--- src/rtl/puf_eval_ctrl.sv ---
// puf_eval_ctrl: challenge/response sequencer and sole driver of the 8-bit ring-oscillator PUF array.
// Define PUF_MAJORITY_VOTE_EN to repeat the evaluation NUM_VOTES times and report a per-bit majority.
module puf_eval_ctrl #(
    parameter int RST_CYCLES  = 4,
    parameter int MEAS_CYCLES = 1024,
    parameter int NUM_VOTES   = 3
) (
    input  logic       clk_i,
    input  logic       reset_i,
    input  logic       chal_valid_i,
    output logic       chal_ready_o,
    input  logic [7:0] chal_in_i,
    output logic       rsp_valid_o,
    input  logic       rsp_ready_i,
    output logic [7:0] rsp_out_o,
    output logic       rsp_unstable_o,
    output logic       busy_o,
    output logic [7:0] puf_challenge_o,
    output logic       puf_reset_o,
    input  logic [7:0] puf_response_i
);
    localparam int MAX_CYCLES = (RST_CYCLES > MEAS_CYCLES) ? RST_CYCLES : MEAS_CYCLES;
    localparam int CW = $clog2(MAX_CYCLES + 1);
    localparam logic [CW-1:0] RST_LAST  = CW'(RST_CYCLES - 1);
    localparam logic [CW-1:0] MEAS_LAST = CW'(MEAS_CYCLES - 1);

    if (RST_CYCLES < 1 || MEAS_CYCLES < 1 || NUM_VOTES < 1 || (NUM_VOTES % 2) == 0) begin : g_bad_params
        $error("puf_eval_ctrl: illegal parameter set");
    end

    typedef enum logic [2:0] {
        S_IDLE = 3'd0,
        S_RST  = 3'd1,
        S_MEAS = 3'd2,
        S_SAMP = 3'd3,
        S_DONE = 3'd4
    } state_t;

    state_t        state_q, state_d;
    logic [CW-1:0] cnt_q, cnt_d;
    logic [7:0]    chal_q, chal_d;
    logic [7:0]    rsp_q, rsp_d;
    logic          rsp_valid_q, chal_ready_q, busy_q, puf_reset_q;

`ifdef PUF_MAJORITY_VOTE_EN
    localparam int VW = $clog2(NUM_VOTES + 1);
    localparam logic [VW-1:0] VOTE_LAST = VW'(NUM_VOTES - 1);
    localparam logic [VW-1:0] VOTE_HALF = VW'(NUM_VOTES / 2);
    localparam logic [VW-1:0] VOTE_ALL  = VW'(NUM_VOTES);

    logic [VW-1:0] vote_q, vote_d;
    logic [VW-1:0] ones_q [8];
    logic [VW-1:0] ones_d [8];
    logic          unstable_q, unstable_d;
`endif

    // Next-state, counter, challenge latch and response/vote computation
    always_comb begin
        state_d = state_q;
        cnt_d   = cnt_q;
        chal_d  = chal_q;
        rsp_d   = rsp_q;
`ifdef PUF_MAJORITY_VOTE_EN
        vote_d     = vote_q;
        unstable_d = unstable_q;
        for (int i = 0; i < 8; i++) begin
            ones_d[i] = ones_q[i];
        end
`endif
        case (state_q)
            S_IDLE: begin
                if (chal_valid_i) begin
                    state_d = S_RST;
                    chal_d  = chal_in_i;
                    cnt_d   = {CW{1'b0}};
`ifdef PUF_MAJORITY_VOTE_EN
                    vote_d = {VW{1'b0}};
                    for (int i = 0; i < 8; i++) begin
                        ones_d[i] = {VW{1'b0}};
                    end
`endif
                end else begin
                    state_d = S_IDLE;
                end
            end
            S_RST: begin
                if (cnt_q == RST_LAST) begin
                    cnt_d   = {CW{1'b0}};
                    state_d = S_MEAS;
                end else begin
                    cnt_d = cnt_q + CW'(1);
                end
            end
            S_MEAS: begin
                if (cnt_q == MEAS_LAST) begin
                    cnt_d   = {CW{1'b0}};
                    state_d = S_SAMP;
                end else begin
                    cnt_d = cnt_q + CW'(1);
                end
            end
            S_SAMP: begin
`ifdef PUF_MAJORITY_VOTE_EN
                for (int i = 0; i < 8; i++) begin
                    ones_d[i] = ones_q[i] + VW'(puf_response_i[i]);
                end
                if (vote_q == VOTE_LAST) begin
                    state_d    = S_DONE;
                    unstable_d = 1'b0;
                    for (int i = 0; i < 8; i++) begin
                        rsp_d[i] = (ones_d[i] > VOTE_HALF);
                        if (ones_d[i] != {VW{1'b0}} && ones_d[i] != VOTE_ALL) begin
                            unstable_d = 1'b1;
                        end else begin
                            unstable_d = unstable_d;
                        end
                    end
                end else begin
                    vote_d  = vote_q + VW'(1);
                    state_d = S_RST;
                end
`else
                rsp_d   = puf_response_i;
                state_d = S_DONE;
`endif
            end
            S_DONE: begin
                if (rsp_ready_i) begin
                    state_d = S_IDLE;
                end else begin
                    state_d = S_DONE;
                end
            end
            default: begin
                state_d = S_IDLE;
                cnt_d   = {CW{1'b0}};
            end
        endcase
    end

    // State, counters and registered outputs; outputs reflect the state being entered
    always_ff @(posedge clk_i) begin
        if (reset_i) begin
            state_q      <= S_IDLE;
            cnt_q        <= {CW{1'b0}};
            chal_q       <= 8'h00;
            rsp_q        <= 8'h00;
            rsp_valid_q  <= 1'b0;
            chal_ready_q <= 1'b0;
            busy_q       <= 1'b0;
            puf_reset_q  <= 1'b1;
`ifdef PUF_MAJORITY_VOTE_EN
            vote_q     <= {VW{1'b0}};
            unstable_q <= 1'b0;
            for (int i = 0; i < 8; i++) begin
                ones_q[i] <= {VW{1'b0}};
            end
`endif
        end else begin
            state_q      <= state_d;
            cnt_q        <= cnt_d;
            chal_q       <= chal_d;
            rsp_q        <= rsp_d;
            rsp_valid_q  <= (state_d == S_DONE);
            chal_ready_q <= (state_d == S_IDLE);
            busy_q       <= (state_d != S_IDLE);
            puf_reset_q  <= (state_d == S_RST);
`ifdef PUF_MAJORITY_VOTE_EN
            vote_q     <= vote_d;
            unstable_q <= unstable_d;
            for (int i = 0; i < 8; i++) begin
                ones_q[i] <= ones_d[i];
            end
`endif
        end
    end

    assign chal_ready_o    = chal_ready_q;
    assign rsp_valid_o     = rsp_valid_q;
    assign rsp_out_o       = rsp_q;
    assign busy_o          = busy_q;
    assign puf_challenge_o = chal_q;
    assign puf_reset_o     = puf_reset_q;
`ifdef PUF_MAJORITY_VOTE_EN
    assign rsp_unstable_o  = unstable_q;
`else
    assign rsp_unstable_o  = 1'b0;
`endif

endmodule

--- config.mk ---
export PLATFORM = ihp-sg13g2
export DESIGN_NAME = puf_eval_ctrl
export DESIGN_NICKNAME = d
export VERILOG_FILES = /design/src/rtl/puf_eval_ctrl.sv
export SDC_FILE = /design/constraint.sdc
export NUM_CORES = 1
export LEC_CHECK = 0
export BUFFER_PORTS_ARGS = -buffer_cell sg13g2_buf_2
export CORE_AREA = 20 20 109 90
export CTS_CLUSTER_SIZE = 4
export DETAILED_ROUTE_END_ITERATION = 16
export DIE_AREA = 0 0 129 110
export GPL_TIMING_DRIVEN = 0
export PLACE_DENSITY_LB_ADDON = 0.25
export SLEW_MARGIN = 20
export SYNTH_ARGS = -nofsm -noshare
export SYNTH_HDL_FRONTEND = slang
export SYNTH_SLANG_ARGS = --single-unit
export TNS_END_PERCENT = 100
--- constraint.sdc ---
create_clock -name clk_i -period 2.8 [get_ports clk_i]
set_input_delay 0.14 -clock clk_i [delete_from_list [all_inputs] [get_ports clk_i]]
set_output_delay 0.14 -clock clk_i [all_outputs]
set_load 0.02 [all_outputs]
==> results of run 1 <==
==> cells in the final DEF, fill, tap and decap left out, types with 9 or more instances in the layout <==
| cell | synthesis | routed |
|---|---|---|
| inv_1 | 9 | 16 |
| dfrbpq_1 | 33 | 33 |
| o21ai_1 | 11 | 11 |
| nand2_1 | 34 | 34 |
| buf_2 | 3 | 41 |
| nand3_1 | 9 | 9 |
| buf_1 | 5 | 15 |
| nor2_1 | 9 | 9 |
| tiehi | 1 | 33 |
| buf_4 | 2 | 11 |
| a21oi_1 | 26 | 26 |
==> logic make-up (layout without fill, tap and decap cells) <==
logic type / Yosys count / count (layout) / synth area share, %
other cells: 2 / 34 / 0.4799
buf+inv: 21 / 85 / 6.239
flops: 33 / 33 / 53.45
compound gates: 47 / 47 / 15.17
simple gates: 81 / 81 / 23.70
xor+xnor: 2 / 2 / 0.9598
==> layout make-up <==
cell class | instances | area [um2] | share of cell area [%]
flip-flops and latches | 33 | 1617 | 42.07
multi-input cells | 130 | 1205 | 31.35
repair buffers | 48 | 417.3 | 10.86
tie cells | 34 | 246.8 | 6.421
plain buffers | 12 | 139.7 | 3.636
clock buffers | 9 | 130.6 | 3.399
inverters | 9 | 48.99 | 1.275
clock inverters | 7 | 38.10 | 0.9915
==> flip-flops by register name (all words and copies together), names as in the netlist <==
| name | count |
|---|---|
| puf_reset_o | 1 |
| puf_challenge_o | 8 |
| rsp_out_o | 8 |
| cnt_q | 11 |
| state_q | 3 |
| busy_o | 1 |
| chal_ready_o | 1 |
==> through the flow <==
step / utilization (%) / area (um2) / cells
floorplan: - / 3257 / 218
global placement: 63.12 / 3602 / 256
detailed placement: 64.39 / 3674 / 266
CTS: 67.35 / 3843 / 282
global route: 67.35 / 3843 / 282
finish: 67.35 / 3843 / 282
==> tightest hold or removal path, cell delays in order <==
cell and delay, ps:
buf_2 60, nand2_1 30, a21oi_1 50
==> worst paths after layout <==
check                       startpoint  slack, ps  depth (start not counted)                         to
min                  puf_response_i[0]         80                          3  rsp_out_o[0]$_SDFFE_PP0P_
max reg2reg      state_q[0]$_SDFF_PP0_       1390                          8     cnt_q[10]$_SDFFE_PP0P_
max              state_q[0]$_SDFF_PP0_       1390                          8     cnt_q[10]$_SDFFE_PP0P_
min reg2reg  rsp_out_o[0]$_SDFFE_PP0P_        300                          2  rsp_out_o[0]$_SDFFE_PP0P_
==> power groups by stage <==
stage                     sequential, mW  clock (mW)  combinational, mW
after floorplan                    0.666           0             0.0352
after global placement             0.660           0             0.0637
after detailed placement           0.661           0             0.0668
after global routing               0.653       0.269             0.0756
after CTS                          0.653       0.249             0.0675
final                              0.654       0.240             0.0681
==> per-layer routing <==
metal	up-vias	global-route usage, %	share of wire, %
Metal1	817	-	-
Metal2	648	13.83	51
Metal3	31	10.40	46
Metal4	0	0.1289	2.9
Metal5	-	0	0
==> flow_summary.yaml, run 1 <==
worst_setup_path:
  critPathSlowestCell: "dfrbpq_1"
  cp_slowest_stage_delay_ps: 190
  critPathTopFamily: "compound AO/OA/AOI/OAI gates"
  cp_num_buf_inv: 4
  cp-start-kind: "register"
  cp_max_fo: 8
  worstSetupPathType: "reg -> reg"
  worstPathRequired_ps: 2880
  endpoint_kind: "register"
  worst_ep_arrival_time_ps: 1490
  worstPathCellList: "buf_8, buf_1, nand3b_1, buf_2, buf_1, o21ai_1, a22oi_1, o21ai_1"
run_status:
  status: "finished clean"
global_routing:
  grt_usage_pct: 6.010
  grt_max_degree: 9
  grt_pass1_wl_mm: 9.223
  grt_pass1_vias: 1567
  overflow: 0
  antenna_found_initial: 0
detailed_routing:
  wl_mm: 5.773
  wl_metal3_mm: 2.675
  dr_wl_metal4_um: 169
  drt_first_pass_iters: 4
  vias_per_cell: 5.305
  vias: 1496
  remaining_drc_errors: 0
  wl_metal2_mm: 2.928
  postRouteAntennaNets: 0
  drtIter0Drc: 78
  routedWlPerCell_um: 20.47
logic_synthesis:
  synth_cells: 186
  yosysTopAreaCell: "dfrbpq_1"
  ys.warnings.count: 1
  yosysMostFrequentCell: "nand2_1"
  syn_area_um2: 3025
  synth-seq-area-share_pct: 53.45
  ys_top_cells_by_area: "dfrbpq_1 (53%), nand2_1 (8.2%), a21oi_1 (7.8%), o21ai_1 (3.3%), nand3_1 (2.7%)"
  synth_ff_type: "dfrbpq_1"
  netlist-cell-type-count: 29
  synthTopCellsByCount: "nand2_1 (34), dfrbpq_1 (33), a21oi_1 (26)"
  synth-seq-cells: 33
  syn_area_per_cell_um2: 16.26
  synth_top_cell_area_share_pct: 53.45
floorplanning:
  rows: 17
  die_x_um: 129
  ios: 41
  core_um2: 5706
  tap_cells: 0
  die_h_um: 110
  initial_utilization_pct: 53.00
  dieArea_um2: 14190
clocking:
  clkTransAtPathRegs_ps: 40
  cts_tree: "done"
  insertion_delay_ps: 220
  cts-root-buf: "buf_4"
  cts_sinks: 33
  clk_path_buf_depth: 2
  cts_made_buffers: 9
  hold_buffers: 0
  cts.htree.levels: 3
  cts_setup_buffers: 0
  cts_resized: 0
power_and_ir_drop:
  p_leak_nw: 131.3
  seq_power_share_pct: 67.9
  p_int_uw: 802.1
  combinationalPowerShare_pct: 7.1
  p_total_uw: 962.1
  max-vdd-ir-drop_mv: 1.939
  p_clk_share_pct: 25.0
  switchingPower_uw: 159.9
  power_switching_share_pct: 16.62
  p_per_area_nw_per_um2: 250.4
sta:
  clock.fmax_mhz: 708.1
  worst_slack_ps: 1388
  fin_skew_ps: 2.976
  final_max_slew_viol_count: 0
  tightest_slew_ps: 336.8
  drv_fanout: 0
  setup_tns_ps: 0
  holdWs_ps: 82.78
  min_period_ps: 1412
  grt_setup_unrepaired: "false"
  final_hold_viol_count: 0
  relSlewSlack_pct: 86.57
  fin_crit_sh_pct: 50.44
  setup_viol: 0
place:
  place_ws_ps: 1429
  place.port_buffers: 38
  detailed_place_hpwl_mm: 4.492
  gp_congestion: 0.5342
layout:
  fillers: 303
  drive_gt1_share_pct: 20.21
  fin_nets: 297
  layout-area-overhead-vs-synth_pct: 27.05
  antenna_cells: 0
min_path:
  holdCritPathClass: "in -> reg"
flow_run:
  cap_viol_max_count: 0
Note: power is estimated with default switching activity, not from simulation.
==> run 2: changes to the inputs <==
Clock period 2.8 ns to 1.35 ns, I/O delays scaled along.
==> run 2 against run 1 <==
  * Die area unchanged
  * Non-clock buffer count up 10
  * Maximum frequency up 15%
==> flow_summary.yaml, run 2 (synthesis results as in run 1) <==
worst_setup_path:
  worstSetupPathType: "reg -> reg"
  worstPathRequired_ps: 1450
  cp-start-kind: "register"
  r2r_start: "state_q[0]$_SDFF_PP0_"
  endpoint_kind: "register"
  worst_ep_arrival_time_ps: 1330
  crit_path_start: "state_q[0]$_SDFF_PP0_"
  cp_max_fo: 8
sta:
  tightest_slew_ps: 352.7
  setup_viol: 0
  fin_skew_ps: 2.775
  clock.fmax_mhz: 815.0
  min_period_ps: 1227
  relSlewSlack_pct: 85.93
  drv_fanout: 0
  grt_setup_unrepaired: "false"
  final_max_slew_viol_count: 0
  setup_tns_ps: 0
  final_hold_viol_count: 0
  fin_crit_sh_pct: 90.89
clocking:
  clkTransAtPathRegs_ps: 40
  cts-root-buf: "buf_4"
  cts_tree: "done"
  cts_made_buffers: 9
  clk_path_buf_depth: 2
  insertion_delay_ps: 220
  cts.htree.levels: 3
  cts_sinks: 33
place:
  gp_congestion: 0.5342
  place.port_buffers: 38
  place_area_um2: 3674
  detailed_place_hpwl_mm: 4.492
global_routing:
  grt_pass1_vias: 1564
  overflow: 0
  antenna_found_initial: 0
  grt_max_degree: 9
  grt_usage_pct: 6.090
  grt_pass1_wl_mm: 9.338
layout:
  layout_commonest_cell: "buf_2"
  fin_nets: 307
  layout-area-overhead-vs-synth_pct: 32.93
  top_register: "cnt_q"
  fin_area_um2: 4021
  drive_gt1_share_pct: 21.23
  antenna_cells: 0
  largest_reg_flops: 11
  final_util_pct: 70.46
  layout_common_cells: "buf_2 (45), nand2_1 (34), dfrbpq_1 (33), tiehi (33), a21oi_1 (26)"
power_and_ir_drop:
  p_per_area_nw_per_um2: 501.9
  p_leak_nw: 124.8
  max-vdd-ir-drop_mv: 4.013
min_path:
  worstHoldStart: "chal_in_i[1]"
  holdCritPathClass: "in -> reg"
detailed_routing:
  remaining_drc_errors: 0
  drt_first_pass_iters: 4
  wl_mm: 6.007
  postRouteAntennaNets: 0
  drtIter0Drc: 104
  wl_metal2_mm: 3.129
  vias: 1534
  wl_metal3_mm: 2.664
  vias_per_cell: 5.253
  routedWlPerCell_um: 20.57
  dr_wl_metal4_um: 213
floorplanning:
  die_h_um: 110
  die_x_um: 129
  tap_cells: 0
  ios: 41
  core_um2: 5706
  rows: 17
  dieArea_um2: 14190
  initial_utilization_pct: 53.00
flow_run:
  cap_viol_max_count: 0
run_status:
  status: "finished clean"
[run 2: worst paths after layout]
| kind | end | slack [ps] | depth (start not counted) |
|---|---|---|---|
| worst max register to register | cnt_q[8]$_SDFFE_PP0P_ | 120 | 8 |
| worst min-delay path | puf_challenge_o[1]$_SDFFE_PP0P_ | 20 | 3 |
| worst min register to register | rsp_out_o[7]$_SDFFE_PP0P_ | 300 | 2 |
| worst max-delay path | cnt_q[8]$_SDFFE_PP0P_ | 120 | 8 |
[run 2: cell type report]
cell class                      instances  area (um2)
Buffer                                 12       139.7
Clock buffer                            9       130.6
Clock inverter                          7       38.10
Fill cell                             290        1686
Inverter                                9       48.99
Multi-Input combinational cell        130        1205
Sequential cell                        33        1617
Tie cell                               34       246.8
Timing Repair Buffer                   58       595.1
[run 2: report_power, final]
group / total, mW / switching [mW] / internal, mW
registers: 1.36 / 0.00720 / 1.35
logic: 0.164 / 0.0887 / 0.0755
clock network: 0.498 / 0.239 / 0.259
[run 2: critical path: stages (launching register included)]
cell	delay (ps)
dfrbpq_1	190
buf_8	70
buf_2	110
nor2_1	90
a221oi_1	170
buf_2	120
buf_1	160
nand3_1	110
a21oi_1	80
[run 2: what timing repair did]
action,CTS,global route
pin swaps,0,0
gates resized for setup,0,4
setup endpoints to repair,3,9
setup buffers,1,0
hold buffers,3,6
endpoints found under the hold margin,3,6
[run 2: metrics by stage]
| step | setup slack, ps | hold slack [ps] | std cells | power (mW) |
|---|---|---|---|---|
| after floorplan | 385.0 | 173.3 | 218 | 1.454 |
| after global placement | 255.2 | 238.2 | 256 | 1.502 |
| after detailed placement | -21.27 | 239.8 | 266 | 1.509 |
| after CTS | 24.09 | 1.133 | 286 | 2.023 |
| after global routing | 19.29 | 8.579 | 292 | 2.094 |
| final | 123.0 | 15.18 | 292 | 2.018 |
[run 2: layer usage]
layer   up-vias  share of wire (%)  GRT usage (%)
Metal2      665                 52          14.21
Metal4        0                3.5         0.1289
Metal3       34                 44          10.37
Metal5        -                  0              0
Metal1      835                  -              -
==> run 3: changes to the inputs <==
Settings changed: MAX_ROUTING_LAYER from default to Metal4.
==> run 3 against run 2 <==
  * Combinational power barely moved
  * Global-route usage grew 2.3 points
  * First-iteration DRC count is 6.7% lower
  * Critical endpoint unchanged
  * Routed wire length up 0.45%
==> flow_summary.yaml, run 3 (synthesis results as in run 1) <==
run_status:
  status: "finished clean"
place:
  place_ws_ps: -21.27
  place_area_um2: 3674
  place.port_buffers: 38
  gp_congestion: 0.6644
  detailed_place_hpwl_mm: 4.492
  dp_cells: 266
sta:
  min_period_ps: 1230
  setup_tns_ps: 0
  holdWs_ps: 15.69
  relSlewSlack_pct: 85.65
  grt_setup_unrepaired: "false"
  fin_skew_ps: 3.578
  drv_fanout: 0
  final_max_slew_viol_count: 0
  clock.fmax_mhz: 813.0
  tightest_slew_ps: 359.9
  fin_crit_sh_pct: 91.11
  setup_viol: 0
  worst_slack_ps: 120.0
  final_hold_viol_count: 0
worst_setup_path:
  cp_slowest_stage_delay_ps: 190
  ff2ff_setup_slack_ps: 120
  worstPathCellList: "buf_8, buf_2, nor2_1, a221oi_1, buf_2, buf_1, nand3_1, a21oi_1"
  reg2reg_depth: 8
  cp_max_fo: 8
  cp-start-kind: "register"
  cp_num_buf_inv: 4
  worstSetupPathType: "reg -> reg"
  r2r_start: "state_q[0]$_SDFF_PP0_"
  worst_ep_arrival_time_ps: 1330
  r2r_end: "cnt_q[8]$_SDFFE_PP0P_"
  worstPathRequired_ps: 1450
  timing.critical_path.mode_cell: "buf_2"
  critPathSlowestCell: "dfrbpq_1"
  critPathTopFamily: "buffers and inverters"
  endpoint_kind: "register"
layout:
  drive_gt1_share_pct: 21.23
  layout-area-overhead-vs-synth_pct: 32.93
  fillers: 290
  largest_reg_flops: 11
  antenna_cells: 0
  fin_cells: 292
  multi_input_area_um2: 1205
  regArea_um2: 1617
  fin_area_um2: 4021
  layout_commonest_cell: "buf_2"
  layout_common_cells: "buf_2 (45), nand2_1 (34), dfrbpq_1 (33), tiehi (33), a21oi_1 (26)"
  fin_nets: 307
  top_register: "cnt_q"
detailed_routing:
  remaining_drc_errors: 0
  routedWlPerCell_um: 20.66
  postRouteAntennaNets: 0
  drtIter0Drc: 97
  wl_mm: 6.034
  drt_first_pass_iters: 4
  vias_per_cell: 5.250
  vias: 1533
global_routing:
  grt_pass1_wl_mm: 9.345
  antenna_found_initial: 0
  grt_usage_pct: 8.412
  grt_max_degree: 9
  grt_pass1_vias: 1576
  overflow: 0
floorplanning:
  core_um2: 5706
  rows: 17
  die_x_um: 129
  die_h_um: 110
  dieArea_um2: 14190
  tap_cells: 0
  ios: 41
  initial_utilization_pct: 53.00
min_path:
  worstHoldStart: "chal_in_i[1]"
  hold_path_depth: 3
  holdCritPathClass: "in -> reg"
  hold_path_end: "puf_challenge_o[1]$_SDFFE_PP0P_"
clocking:
  cts_made_buffers: 9
  clkTransAtPathRegs_ps: 40
  insertion_delay_ps: 220
  cts_tree: "done"
  cts.htree.levels: 3
  clk_path_buf_depth: 2
  cts_sinks: 33
  cts-root-buf: "buf_4"
flow_run:
  cap_viol_max_count: 0
power_and_ir_drop:
  p_leak_nw: 124.8
  p_per_area_nw_per_um2: 502.4
  max-vdd-ir-drop_mv: 4.016
run 3: final cells by class:
class / instances / share of cell area [%]
Sequential cell: 33 / 40.21
Multi-Input combinational cell: 130 / 29.96
Timing Repair Buffer: 58 / 14.80
Tie cell: 34 / 6.137
Buffer: 12 / 3.475
Clock buffer: 9 / 3.249
Inverter: 9 / 1.218
Clock inverter: 7 / 0.9477
run 3: worst max-delay path by stage:
stage,from,endpoint,slack (ps),cells past startpoint
floorplan,state_q[2]$_SDFF_PP0_,cnt_q[3]$_SDFFE_PP0P_,380,5
global route,state_q[0]$_SDFF_PP0_,cnt_q[8]$_SDFFE_PP0P_,20,8
finish,state_q[0]$_SDFF_PP0_,cnt_q[8]$_SDFFE_PP0P_,120,8
CTS,state_q[0]$_SDFF_PP0_,cnt_q[10]$_SDFFE_PP0P_,20,9
detailed placement,state_q[0]$_SDFF_PP0_,cnt_q[10]$_SDFFE_PP0P_,-20,8
global placement,state_q[0]$_SDFF_PP0_,cnt_q[9]$_SDFFE_PP0P_,260,6
run 3: worst reg2reg max path: stages, from the launching register on:
cell      delay (ps)
dfrbpq_1         190
buf_8             70
buf_2            110
nor2_1           100
a221oi_1         170
buf_2            120
buf_1            160
nand3_1          110
a21oi_1           80
run 3: power breakdown:
| part | switching (mW) | internal [mW] | total, mW |
|---|---|---|---|
| logic | 0.0885 | 0.0755 | 0.164 |
| registers | 0.00737 | 1.35 | 1.36 |
| clock network | 0.241 | 0.259 | 0.501 |
run 3: layer usage:
metal | vias to the layer above | wire length (um) | GRT usage, %
Metal5 | - | 0 | -
Metal3 | 29 | 2714 | 10.61
Metal2 | 669 | 3159 | 13.95
Metal1 | 835 | - | -
Metal4 | 0 | 161 | 0.1289
run 3: repair_timing:
| action | in CTS | in global routing |
|---|---|---|
| endpoints found under the setup margin | 3 | 9 |
| endpoints found under the hold margin | 3 | 6 |
| pin swaps | 0 | 0 |
| setup buffers | 1 | 0 |
| hold buffers | 3 | 6 |
| gates resized for setup | 0 | 4 |
run 3: per-stage QoR:
| stage | utilization [%] | power (mW) |
|---|---|---|
| 2_1_floorplan | - | 1.454 |
| 3_3_place_gp | 63.12 | 1.502 |
| 3_5_place_dp | 64.39 | 1.509 |
| 4_1_cts | 68.62 | 2.023 |
| 5_1_grt | 70.46 | 2.095 |
| 6_report | 70.46 | 2.020 |
